File: config.mk
export PLATFORM = ihp-sg13g2
export DESIGN_NAME = pipelined_reduce_tree
export DESIGN_NICKNAME = d
export VERILOG_FILES = /design/src/rtl/pipelined_reduce_tree.sv
export SDC_FILE = /design/constraint.sdc
export NUM_CORES = 1
export LEC_CHECK = 0
export BUFFER_PORTS_ARGS = -buffer_cell sg13g2_buf_1
export CAP_MARGIN = 20
export CELL_PAD_IN_SITES_DETAIL_PLACEMENT = 1
export CELL_PAD_IN_SITES_GLOBAL_PLACEMENT = 2
export CORE_ASPECT_RATIO = 1.25
export CORE_MARGIN = 24
export CORE_UTILIZATION = 31
export DETAILED_ROUTE_END_ITERATION = 10
export PLACE_DENSITY = 0.89
export SLEW_MARGIN = 30
export SYNTH_ARGS = -nofsm -noshare
export SYNTH_HDL_FRONTEND = slang
export SYNTH_SLANG_ARGS = --single-unit
File: constraint.sdc
create_clock -name clk -period 1.2 [get_ports clk]
set_clock_uncertainty 0.1 [all_clocks]
set_input_delay 0.36 -clock clk [delete_from_list [all_inputs] [get_ports clk]]
set_output_delay 0.36 -clock clk [all_outputs]
set_load 0.01 [all_outputs]
File: src/rtl/pipelined_reduce_tree.sv
// pipelined_reduce_tree: BASE_FAN_IN-ary AND/OR/XOR reduction of QUANTITY
// words, one register stage per tree level, valid/ready at both ends.
//
// Ports:
//   clk, rst       rising-edge clock, synchronous active-high reset
//   flush          synchronous clear of every in-flight operand set
//   in_valid/ready input handshake for op + din (QUANTITY words of WIDTH)
//   op             00 AND, 01 OR, 10 XOR, 11 reserved (result 0)
//   out_valid/ready output handshake for dout (WIDTH bits)
//   busy           any stage holds a valid entry
module pipelined_reduce_tree #(
    parameter int WIDTH       = 32,
    parameter int QUANTITY    = 8,
    parameter int BASE_FAN_IN = 3
) (
    input  logic                      clk,
    input  logic                      rst,
    input  logic                      flush,
    input  logic                      in_valid,
    output logic                      in_ready,
    input  logic [1:0]                op,
    input  logic [WIDTH*QUANTITY-1:0] din,
    output logic                      out_valid,
    input  logic                      out_ready,
    output logic [WIDTH-1:0]          dout,
    output logic                      busy
);

    function automatic int calc_levels(input int q, input int b);
        int l;
        int p;
        l = 1;
        p = b;
        for (int i = 0; i < 8; i++) begin
            if (p < q) begin
                p = p * b;
                l = l + 1;
            end
        end
        return l;
    endfunction

    localparam int LEVELS = calc_levels(QUANTITY, BASE_FAN_IN);
    localparam int NLEAF  = BASE_FAN_IN ** LEVELS;

    function automatic logic [WIDTH-1:0] ident(input logic [1:0] o);
        return (o == 2'b00) ? '1 : '0;
    endfunction

    // Reserved op collapses every node to zero, so the result is zero too.
    function automatic logic [WIDTH-1:0] combine(
        input logic [WIDTH-1:0] a,
        input logic [WIDTH-1:0] b,
        input logic [1:0]       o
    );
        logic [WIDTH-1:0] r;
        case (o)
            2'b00:   r = a & b;
            2'b01:   r = a | b;
            2'b10:   r = a ^ b;
            default: r = '0;
        endcase
        return r;
    endfunction

    logic [LEVELS-1:0] valid_q;
    logic [LEVELS-1:0] valid_d;
    logic [LEVELS-1:0] load;
    logic [LEVELS-1:0] en;

    // load[s]: stage s register may take new content this cycle, i.e. it is
    // empty or its current entry moves on. Computed as a running OR from the
    // output side so there is no combinational loop through a vector.
    always_comb begin
        logic go;
        go = out_ready;
        load = '0;
        for (int s = LEVELS - 1; s >= 0; s--) begin
            go = go || !valid_q[s];
            load[s] = go;
        end

        in_ready = load[0] && !flush && !rst;

        en = '0;
        valid_d = valid_q;
        en[0] = in_valid && in_ready;
        if (load[0]) begin
            valid_d[0] = en[0];
        end
        for (int s = 1; s < LEVELS; s++) begin
            en[s] = load[s] && valid_q[s-1];
            if (load[s]) begin
                valid_d[s] = valid_q[s-1];
            end
        end
    end

    always_ff @(posedge clk) begin
        if (rst || flush) begin
            valid_q <= '0;
        end else begin
            valid_q <= valid_d;
        end
    end

    // Leaf lanes beyond QUANTITY carry the identity of the incoming op.
    logic [WIDTH-1:0] leaf [NLEAF];

    for (genvar k = 0; k < NLEAF; k++) begin : g_leaf
        if (k < QUANTITY) begin : g_din
            assign leaf[k] = din[k*WIDTH +: WIDTH];
        end else begin : g_pad
            assign leaf[k] = ident(op);
        end
    end

    for (genvar l = 0; l < LEVELS; l++) begin : g_lvl
        localparam int NIN  = BASE_FAN_IN ** (LEVELS - l);
        localparam int NOUT = NIN / BASE_FAN_IN;

        logic [WIDTH-1:0] src [NIN];
        logic [1:0]       src_op;
        logic [WIDTH-1:0] data_d [NOUT];
        logic [WIDTH-1:0] data_q [NOUT];
        logic [1:0]       op_q;

        if (l == 0) begin : g_src
            assign src    = leaf;
            assign src_op = op;
        end else begin : g_src
            assign src    = g_lvl[l-1].data_q;
            assign src_op = g_lvl[l-1].op_q;
        end

        always_comb begin
            for (int j = 0; j < NOUT; j++) begin
                data_d[j] = ident(src_op);
                for (int i = 0; i < BASE_FAN_IN; i++) begin
                    data_d[j] = combine(data_d[j],
                                        src[j*BASE_FAN_IN+i],
                                        src_op);
                end
            end
        end

        always_ff @(posedge clk) begin
            if (rst) begin
                data_q <= '{default: '0};
                op_q   <= 2'b00;
            end else if (en[l]) begin
                data_q <= data_d;
                op_q   <= src_op;
            end
        end
    end

    assign dout      = g_lvl[LEVELS-1].data_q[0];
    assign out_valid = valid_q[LEVELS-1];
    assign busy      = |valid_q;

endmodule

-- Word level (Yosys, flattened, before mapping)
Index checks and enable logic that the tools add are counted.
- equal/unequal tests: 4
- multiplexer cells: 14
- bitwise logic cells: 36
- reductions and logical operators: 14
- operators with widths (operator ; number):
    $pmux 32 s3 ; 12
    $and 32x32->32 ; 12
    $or 32x32->32 ; 12
    $xor 32x32->32 ; 12
    $mux 32 ; 2
    $eq 2x1->1 const B ; 2
    $eq 2x2->1 const B ; 2
    $logic_and 1x1->1 ; 4
    $logic_not 1->1 ; 4
    $logic_not 2->1 ; 2
    $logic_or 1x1->1 ; 3
    $reduce_or 2->1 ; 1
- flip-flop bits (word level): 132
- input port bits: 263
- output and inout bits: 35
- logic and storage cells: 75

-- Logic depth before layout (Yosys ltp)
Gate-level depths: netlist (run 1).
- depth after elaboration: 8
- gate-level depth with buffers: 9
- depth with buffers taken out: 4

-- Worst setup path after synthesis (run 1)
Ideal clock, no wire load.
- path type: input to register
- start: input port rst
- end: register g_lvl[0].data_q[94] (netlist name)
- arrival time: 991 ps
- setup slack: -13 ps
- stages: 8
- buffers on the path: 4
- cell sequence: buf_8 -> nor2_2 -> nand3_1 -> buf_8 -> buf_16 -> buf_8 -> nand3_1 -> o21ai_1
- word-level cells in the longest chain between the ends: 3
- RTL lines (what ; RTL line ; RTL):
    from (decl) ; 17 ; input logic rst,
    $logic_not 1->1 ; 83 ; in_ready = load[0] && !flush && !rst;
    $logic_and 1x1->1 ; 83 ;
    $logic_and 1x1->1 ; 87 ; en[0] = in_valid && in_ready;
    to (signal assigned) ; 152 ; data_q <= data_d;
    to (decl) ; 125 ; logic [WIDTH-1:0] data_q [NOUT];
Several ways; a longest one is shown, not always the timed one.
A chain may end at the register's enable or synchronous reset.

-- Worst setup path after layout (run 1)
- start: input port rst
- end: output port in_ready
- word-level cells in the longest chain between the ends: 2
- RTL lines (what ; RTL line ; RTL):
    $logic_not 1->1 ; 83 ;
    $logic_and 1x1->1 ; 83 ;
    to (decl) ; 20 ; output logic in_ready,
Every way passes these cells.

==> results.json, run 1 <==
{
  "fin_area_um2": 28300,
  "outcome": "complete, but fails checks",
  "swShare_pct": 19.7,
  "maxSlewHeadroom_pct": 90.4,
  "antenna_left": 0,
  "seq_area_frac_synth_pct": 31.3,
  "setup_ws_ps": -86.0,
  "finalSetupViolations": 27,
  "rsz0062_at_grt": "true",
  "final.min_clock_period_ps": 1290,
  "worstSetupPathType": "primary input to output port",
  "grt_pass1_wl_um": 93300,
  "nFillCells": 4753,
  "end_kind": "output port",
  "die_x_um": 279,
  "cp_max_fo": 5,
  "drv_fanout": 1,
  "cp-start-kind": "primary input",
  "syn-cell-area_um2": 20600,
  "grt_max_degree": 17,
  "core_um2": 65300,
  "boundaryPins": 298,
  "yosys_warnings": 1,
  "numClockSinks": 132,
  "min_to": "dout[23]",
  "p_int_mw": 13.1,
  "via_count": 12400,
  "overflow": 0,
  "hold_start": "dout[23]",
  "power_leakage_nw": 2300,
  "rr_endpoint": "g_lvl[0].data_q[20]",
  "drt_first_pass_iters": 5,
  "reg2regPathDepth": 10,
  "grt_use_total_pct": 8.63,
  "crit_required_ps": 740,
  "die_area_um2": 93800,
  "hold_class": "flop to flop",
  "failed_checks": "fanout limit, setup timing",
  "cts.clk_slew.worst_paths_ps": 20,
  "power_frac_clock_pct": 48.8,
  "rrSetupSlack_ps": -40,
  "max_cap_violations": 0,
  "route.detailed.drc": 0,
  "ctsHoldBuffers": 0,
  "drv_slew": 0,
  "drive_gt1_share_pct": 12.2,
  "root_buffer": "buf_16",
  "gp_congestion": 0.553,
  "wl_per_cell_um": 30.0,
  "fin_nets": 2359,
  "diodes": 0,
  "synth_area_leaders": "dfrbpq_1, o21ai_1, nand3_1",
  "tightest_slew_ps": 241,
  "dpl_cell_area_um2": 24900,
  "stdcell_count": 2098,
  "post-place-ws_ps": -290,
  "p_switching_mw": 3.21,
  "grt_pass1_vias": 13200,
  "start_util_pct": 31.6,
  "areaGrowthSynthToFinish_pct": 37.2,
  "dpl.hpwl_um": 52300,
  "ys.flop_type": "dfrbpq_1",
  "drt_iter0_drc": 685,
  "cp.arrival_ps": 830,
  "avgSynthCellArea_um2": 13.6,
  "hold_violations": 0,
  "htree_levels": 5,
  "yosysTopAreaCellShare_pct": 31.3,
  "r2r_start": "valid_q[1]",
  "die_h_um": 336,
  "holdPathStages": 2,
  "clock_path_buffers": 3,
  "cts_buffers": 49,
  "synthDistinctLibCells": 31,
  "p_comb_share_pct": 12.5,
  "max_freq_mhz": 778,
  "ys_seq_elements": 132,
  "syn_inst": 1512,
  "dp_cells": 2028,
  "taps": 0,
  "via_per_inst": 5.91,
  "clock_latency_ps": 290,
  "port_buffers": 297,
  "power_density_nw_per_um2": 576,
  "rows": 75,
  "peakVddDrop_uv": 9100,
  "cts_tree": "built",
  "drt_wl_total_um": 63000,
  "synth.largest_area_cell": "dfrbpq_1",
  "power_frac_seq_pct": 38.6,
  "antenna_found_initial": 0,
  "layout_worst_path_cycle_share_pct": 107
}
layer usage:
metal / wire length, µm / GRT usage [%]
Metal5: 11 / 0
Metal4: 1130 / 0.147
Metal3: 29400 / 14.6
Metal2: 32500 / 20.3
per-stage QoR:
| stage | util (%) | TNS [ps] | power [mW] | hold WS [ps] |
|---|---|---|---|---|
| after floorplan | - | -21.0 | 7.39 | 184 |
| after global placement | 38.1 | -24260 | 8.14 | 171 |
| after detailed placement | 38.1 | -27390 | 8.24 | 176 |
| after CTS | 42.0 | -272 | 16.3 | 173 |
| after global routing | 43.3 | -9330 | 16.8 | 158 |
| final | 43.3 | -639 | 16.3 | 178 |
logic make-up (layout without fill, tap and decap cells):
kind of cell    count (synthesis)  count (layout)  share of synthesized area, %
other cells                     1             132                        0.0352
simple gates                  691             691                          32.1
buf+inv                       124             579                          7.46
compound gates                454             454                          21.3
xor+xnor                      110             110                          7.74
flops                         132             132                          31.3
layout by cell type (no fill, tap or decap), types with 3 or more instances in the layout:
cell type	netlist	layout
nand3b_1	64	64
a21o_1	28	28
tiehi	1	132
nor2b_1	65	65
a21oi_2	0	28
dfrbpq_1	132	129
nor3_1	14	14
o21ai_1	252	252
a221oi_1	29	29
and4_1	63	63
or2_1	82	82
buf_8	23	56
or3_1	4	4
buf_1	50	382
a22oi_1	12	12
nand3_1	160	160
buf_16	2	70
nand2_2	0	31
buf_4	19	18
xor2_1	63	63
buf_2	28	47
nor2_1	67	67
a21oi_1	133	105
dfrbpq_2	0	3
nand2_1	70	39
inv_1	1	5
xnor2_1	47	47
and2_1	94	94
power groups by stage:
| stage | Combinational [mW] | Sequential, mW | Clock (mW) |
|---|---|---|---|
| floorplan | 1.13 | 6.26 | 0 |
| global placement | 1.81 | 6.33 | 0 |
| global route | 2.26 | 6.32 | 8.26 |
| CTS | 1.94 | 6.30 | 8.03 |
| detailed placement | 1.90 | 6.34 | 0 |
| finish | 2.04 | 6.30 | 7.96 |
how the worst max path moves through the flow:
stage	startpoint	to	slack [ps]
after detailed placement	op[0]	g_lvl[0].data_q[11]	-290
after global placement	rst	g_lvl[0].data_q[55]	-280
after CTS	valid_q[0]	in_ready	-120
after global routing	valid_q[1]	in_ready	-190
final	rst	in_ready	-90
after floorplan	rst	g_lvl[0].data_q[94]	-3
area by class of cell:
| type | instances | area [µm²] | area share [%] |
|---|---|---|---|
| Clock buffer | 49 | 2220 | 7.85 |
| Timing Repair Buffer | 524 | 5730 | 20.3 |
| Tie cell | 132 | 958 | 3.38 |
| Inverter | 2 | 12.7 | 0.0449 |
| Sequential cell | 132 | 6470 | 22.9 |
| Multi-Input combinational cell | 1255 | 12900 | 45.5 |
| Clock inverter | 4 | 21.8 | 0.0769 |
synth_stat cells, types with 29 or more instances:
cell	number
o21ai_1	252
nand3_1	160
a21oi_1	133
dfrbpq_1	132
and2_1	94
or2_1	82
nand2_1	70
nor2_1	67
nor2b_1	65
nand3b_1	64
and4_1	63
xor2_1	63
buf_1	50
xnor2_1	47
a221oi_1	29
registers in the layout (all words and copies together), names as in the netlist:
| signal | count |
|---|---|
| valid_q | 2 |
| dout | 32 |
| g_lvl.data_q | 96 |
| g_lvl.op_q | 2 |
worst max-delay path: stages:
cell and delay [ps]:
buf_1 120, nor2_2 140, and2_1 120, buf_2 80
repair_timing:
item | 4_1_cts | 5_1_grt
gates resized for setup | 28 | 109
pin swaps | 10 | 57
endpoints found under the setup margin | 6 | 127
setup buffers | 9 | 13
(Power assumes the default switching activity.)
==> inputs of run 2 (changes only) <==
- GPL_TIMING_DRIVEN: unset -> 0
==> run 2 against run 1 <==
Compared with the run above: the run still ends with fanout limit, setup timing unresolved; setup slack better by 7.6 ps; critical path depth is 7 higher; worst hold slack worse by 91 ps; clock power hardly changed; sequential power hardly changed; sequential share of layout area is 1.1 points lower; register-to-register slack worse by 20 ps; total power is 2.0% higher; global-route usage is 1.4 points higher; combinational power is 17% higher; flip-flop and latch count stayed put; count of clock-buffer cells in the layout stayed put; critical path type is now primary input to flop; largest cell class unchanged; largest power group unchanged; highest routed layer unchanged.
==> results.json, run 2 (same netlist as run 1, synthesis figures left out) <==
{
  "overflow": 0,
  "wl_per_cell_um": 34.8,
  "start_util_pct": 31.6,
  "drt_first_pass_iters": 4,
  "p_int_mw": 13.3,
  "nFillCells": 4646,
  "multiInputGateArea_um2": 12800,
  "grt_max_degree": 17,
  "layout_worst_path_cycle_share_pct": 107,
  "maxSlewHeadroom_pct": 89.4,
  "final_cell_mix": "buf_1, o21ai_1, nand3_1",
  "cp-start-kind": "primary input",
  "gp_congestion": 0.565,
  "rsz0062_at_grt": "true",
  "layout.cells.most_common": "buf_1",
  "final.min_clock_period_ps": 1280,
  "regMostFlops": "g_lvl.data_q",
  "failed_checks": "fanout limit, setup timing",
  "power_leakage_nw": 2250,
  "stdcell_count": 2132,
  "tightest_slew_ps": 267,
  "drt-metal2-wl_um": 40400,
  "boundaryPins": 298,
  "p_switching_mw": 3.36,
  "worstSetupPathType": "primary input to flop",
  "wl_metal4_um": 2350,
  "port_buffers": 294,
  "cp.arrival_ps": 1340,
  "htree_levels": 5,
  "die_x_um": 279,
  "power_frac_seq_pct": 37.8,
  "finalSetupViolations": 82,
  "dpl.hpwl_um": 60900,
  "drt_wl_total_um": 74300,
  "peakVddDrop_uv": 23700,
  "grt_pass1_vias": 13200,
  "setup_ws_ps": -78.4,
  "die_h_um": 336,
  "clock_path_buffers": 3,
  "drv_slew": 0,
  "wl_metal3_um": 31500,
  "rrSetupSlack_ps": -60,
  "diodes": 0,
  "power_density_nw_per_um2": 557,
  "root_buffer": "buf_16",
  "outcome": "complete, but fails checks",
  "hold_violations": 0,
  "largest_reg_flops": 96,
  "max_cap_violations": 0,
  "via_per_inst": 6.09,
  "drv_fanout": 1,
  "cts_buffers": 49,
  "ctsHoldBuffers": 0,
  "via_count": 13000,
  "route.detailed.drc": 0,
  "clock_latency_ps": 290,
  "areaGrowthSynthToFinish_pct": 44.5,
  "regArea_um2": 6470,
  "swShare_pct": 20.2,
  "max_freq_mhz": 782,
  "drive_gt1_share_pct": 13.5,
  "antenna_left": 0,
  "fin_nets": 2393,
  "dp_cells": 2037,
  "p_comb_share_pct": 14.3,
  "cts.clk_slew.worst_paths_ps": 20,
  "taps": 0,
  "utilization_pct": 45.6,
  "end_kind": "flop",
  "antenna_found_initial": 0,
  "rows": 75,
  "cp_max_fo": 8,
  "crit_required_ps": 1260,
  "drt_iter0_drc": 737,
  "numClockSinks": 132,
  "grt_pass1_wl_um": 104000,
  "grt_use_total_pct": 10.0,
  "hold_class": "primary input to flop",
  "core_um2": 65300,
  "cts_tree": "built",
  "power_frac_clock_pct": 47.9,
  "die_area_um2": 93800
}
==> run 2: cell count changes in the layout (fill, tap and decap cells not counted), moves of 3 or more <==
cell	previous run	this run
buf_16	70	101
nand2_1	39	58
nand2_2	31	12
buf_4	18	35
buf_1	382	367
a21oi_1	105	117
a21oi_2	28	16
and4_1	63	53
and4_2	0	10
buf_8	56	60
buf_2	47	44
==> run 2: path summary, 6_finish.rpt <==
path | from | end | cells past startpoint
min | rst | g_lvl[0].data_q[29] | 2
max reg2reg | valid_q[1] | dout[30] | 8
min reg2reg | dout[24] | dout[24] | 2
max | op[0] | g_lvl[0].data_q[81] | 11
==> run 2: worst max-delay path: stages <==
cell and delay, ps:
buf_16 50, buf_16 70, nor2b_2 170, buf_16 130
buf_16 70, buf_16 70, buf_16 70, buf_16 70
o21ai_1 50, and4_2 120, o21ai_1 80
==> run 2: timing repair <==
item / CTS / global route
gates resized for setup: 220 / 170
endpoints found under the setup margin: 132 / 129
setup buffers: 6 / 46
pin swaps: 39 / 76
==> run 2: area by class of cell <==
| type | instances | share of cell area (%) |
|---|---|---|
| plain buffers | 113 | 6.58 |
| clock buffers | 49 | 7.46 |
| clock inverters | 4 | 0.0730 |
| inverters | 2 | 0.0426 |
| multi-input cells | 1255 | 42.9 |
| flip-flops and latches | 132 | 21.7 |
| tie cells | 132 | 3.21 |
| repair buffers | 445 | 18.1 |
==> run 2: routing by layer <==
metal   vias to the layer above  global-route usage [%]  part of all wire [%]
Metal1                     6616                       -                     -
Metal5                        -                       0                 0.015
Metal4                        4                   0.256                   3.2
Metal2                     6076                    25.5                    54
Metal3                      281                    15.3                    42
==> run 2: power by group through the flow <==
stage / Combinational [mW] / Sequential, mW / Clock [mW]
final: 2.38 / 6.27 / 7.97
after global routing: 2.60 / 6.29 / 8.24
after CTS: 2.16 / 6.27 / 8.00
after detailed placement: 1.95 / 6.31 / 0
after global placement: 1.77 / 6.30 / 0
after floorplan: 1.13 / 6.26 / 0
==> run 2: through the flow <==
step           hold WS [ps]  instance area, µm²  TNS (ps)  power, mW  worst slack (ps)
6_report               87.5               29800     -2450       16.6             -78.4
4_1_cts                45.2               28000     -4990       16.4              -179
3_3_place_gp            172               23700    -21980       8.06              -274
2_1_floorplan           184               21600     -21.0       7.39             -2.93
5_1_grt                53.6               29800     -9540       17.1              -145
3_5_place_dp            175               24500   -113860       8.26             -1540
==> inputs of run 3 (changes only) <==
- CORE_UTILIZATION: 31 -> 32
- CTS_BUF_LIST: unset -> sg13g2_buf_4 sg13g2_buf_8
- MAX_ROUTING_LAYER: unset -> Metal4
- PLACE_DENSITY: 0.89 -> 0.91
==> run 3 against run 2 <==
Compared with the run above: the run still ends with fanout limit, setup timing unresolved; fmax shrank 1.2%; non-clock buffer count is the same; setup slack lost 16 ps; critical path type unchanged; critical path depth shrank 1; count of clock-buffer cells in the layout is the same; via count shrank 0.14%; flip-flop and latch count is the same; clock power shrank 43%.
==> results.json, run 3 (same netlist as run 1, synthesis figures left out) <==
{
  "start_util_pct": 32.5,
  "htree_levels": 5,
  "dp_cells": 2037,
  "diodes": 0,
  "layout.cells.most_common": "buf_1",
  "p_comb_share_pct": 18.1,
  "grt_busiest_layer": "Metal2",
  "cp-start-kind": "primary input",
  "drt_wl_total_um": 73300,
  "via_per_inst": 6.08,
  "drt_iter0_drc": 669,
  "die_x_um": 275,
  "drv_fanout": 1,
  "layout_worst_path_cycle_share_pct": 108,
  "use_metal2_pct": 25.8,
  "areaGrowthSynthToFinish_pct": 40.5,
  "hold_violations": 0,
  "wl_metal4_um": 2550,
  "rows": 74,
  "die_h_um": 332,
  "max_cap_violations": 0,
  "cts_tree": "built",
  "route.detailed.drc": 0,
  "largest_reg_flops": 96,
  "critical_path.cell_chain": "buf_16 -> buf_16 -> buf_16 -> buf_1 -> buf_1 -> buf_1 -> nor2_1 -> nand3_1 -> and4_1 -> o21ai_1",
  "rrSetupSlack_ps": -90,
  "grt_pass1_vias": 13300,
  "clock_path_buffers": 3,
  "hold_class": "primary input to flop",
  "r2r_start": "valid_q[1]",
  "cts.clk_slew.worst_paths_ps": 30,
  "gp_congestion": 0.722,
  "root_buffer": "buf_8",
  "worst-path-buf-inv": 6,
  "swShare_pct": 21.5,
  "final.min_clock_period_ps": 1290,
  "rsz0062_at_grt": "true",
  "drive_gt1_share_pct": 14.9,
  "peakVddDrop_uv": 5070,
  "fin_nets": 2393,
  "failed_checks": "fanout limit, setup timing",
  "grtUsagemetal3_pct": 15.4,
  "fin_area_um2": 29000,
  "power_frac_clock_pct": 34.3,
  "p_int_mw": 10.3,
  "clock_latency_ps": 310,
  "boundaryPins": 298,
  "port_buffers": 294,
  "hold_slack_ps": 72.7,
  "drt-metal2-wl_um": 39700,
  "rr_endpoint": "g_lvl[0].data_q[94]",
  "p_switching_mw": 2.83,
  "grt_use_total_pct": 14.0,
  "crit_required_ps": 1280,
  "cp.arrival_ps": 1370,
  "final_cell_mix": "buf_1, o21ai_1, nand3_1",
  "wl_metal3_um": 31000,
  "path_delay_family": "buffers and inverters",
  "power_leakage_nw": 2150,
  "startpoint": "op[0]",
  "finalSetupViolations": 103,
  "drv_slew": 0,
  "antenna_found_initial": 0,
  "end_kind": "flop",
  "via_count": 13000,
  "outcome": "complete, but fails checks",
  "overflow": 0,
  "regMostFlops": "g_lvl.data_q",
  "max_freq_mhz": 773,
  "cp_slowest_cell": "buf_1",
  "grtUsagemetal4_pct": 0.339,
  "crit_end": "g_lvl[0].data_q[80]",
  "stdcell_count": 2132,
  "cp.depth": 10,
  "drt_first_pass_iters": 5,
  "power_frac_seq_pct": 47.5,
  "taps": 0,
  "numClockSinks": 132,
  "cp_max_fo": 8,
  "dpl.hpwl_um": 60900,
  "core_um2": 63500,
  "setup_ws_ps": -94.5,
  "utilization_pct": 45.7,
  "worstSetupPathType": "primary input to flop",
  "grt_max_degree": 17,
  "wl_per_cell_um": 34.4,
  "reg2regPathDepth": 11,
  "maxSlewHeadroom_pct": 89.8,
  "cts_buffers": 49,
  "die_area_um2": 91300,
  "power_density_nw_per_um2": 454,
  "finalSetupTns_ps": -3920,
  "tightest_slew_ps": 257,
  "grt_pass1_wl_um": 104000,
  "dpl_cell_area_um2": 24500,
  "nFillCells": 4585,
  "cpPeakStageDelay_ps": 170,
  "antenna_left": 0
}
-- run 3: cell types whose count changed in the layout (fill, tap and decap cells not counted), moves of 18 or more --
cell and change:
a21oi_1 -20, nand2_2 +18, a21oi_2 +20, nand2_1 -18
buf_16 -43, buf_8 +44
-- run 3: timing repair --
item | 4_1_cts | 5_1_grt
setup buffers | 8 | 43
pin swaps | 35 | 81
setup endpoints to repair | 132 | 127
gates resized for setup | 209 | 194
hold buffers | 0 | 0
-- run 3: worst min-delay path by stage --
stage	from	endpoint	slack [ps]	cells after the start
6_report	rst	g_lvl[0].data_q[29]	70	2
5_1_grt	rst	g_lvl[0].data_q[29]	40	2
4_1_cts	rst	g_lvl[0].data_q[29]	50	2
3_5_place_dp	dout[7]	dout[7]	170	2
3_3_place_gp	dout[7]	dout[7]	170	2
2_1_floorplan	g_lvl[0].data_q[27]	g_lvl[0].data_q[27]	180	2
-- run 3: area by class of cell --
| class | instances | area, µm² | area share [%] |
|---|---|---|---|
| Inverter | 2 | 12.7 | 0.0438 |
| Clock inverter | 4 | 21.8 | 0.0751 |
| Timing Repair Buffer | 443 | 5500 | 19.0 |
| Tie cell | 132 | 958 | 3.30 |
| Sequential cell | 132 | 6470 | 22.3 |
| Buffer | 115 | 1940 | 6.69 |
| Clock buffer | 49 | 1160 | 3.99 |
| Multi-Input combinational cell | 1255 | 12900 | 44.6 |
-- run 3: through the flow --
step           power (mW)  setup slack (ps)
2_1_floorplan        7.39             -2.93
3_3_place_gp         8.05              -256
3_5_place_dp         8.25             -1520
4_1_cts              13.0              -176
5_1_grt              13.7              -158
6_report             13.2             -94.5
-- run 3: metal layers --
metal   part of all wire, %  up-vias
Metal1                    -     6603
Metal2                   54     6064
Metal3                   42      292
Metal4                  3.5        0
Metal5                    0        -
-- run 3: power by group through the flow --
stage	Combinational (mW)	Sequential, mW	Clock [mW]
after floorplan	1.13	6.26	0
after global placement	1.76	6.29	0
after detailed placement	1.94	6.30	0
after CTS	2.14	6.26	4.56
after global routing	2.61	6.28	4.78
final	2.39	6.26	4.52
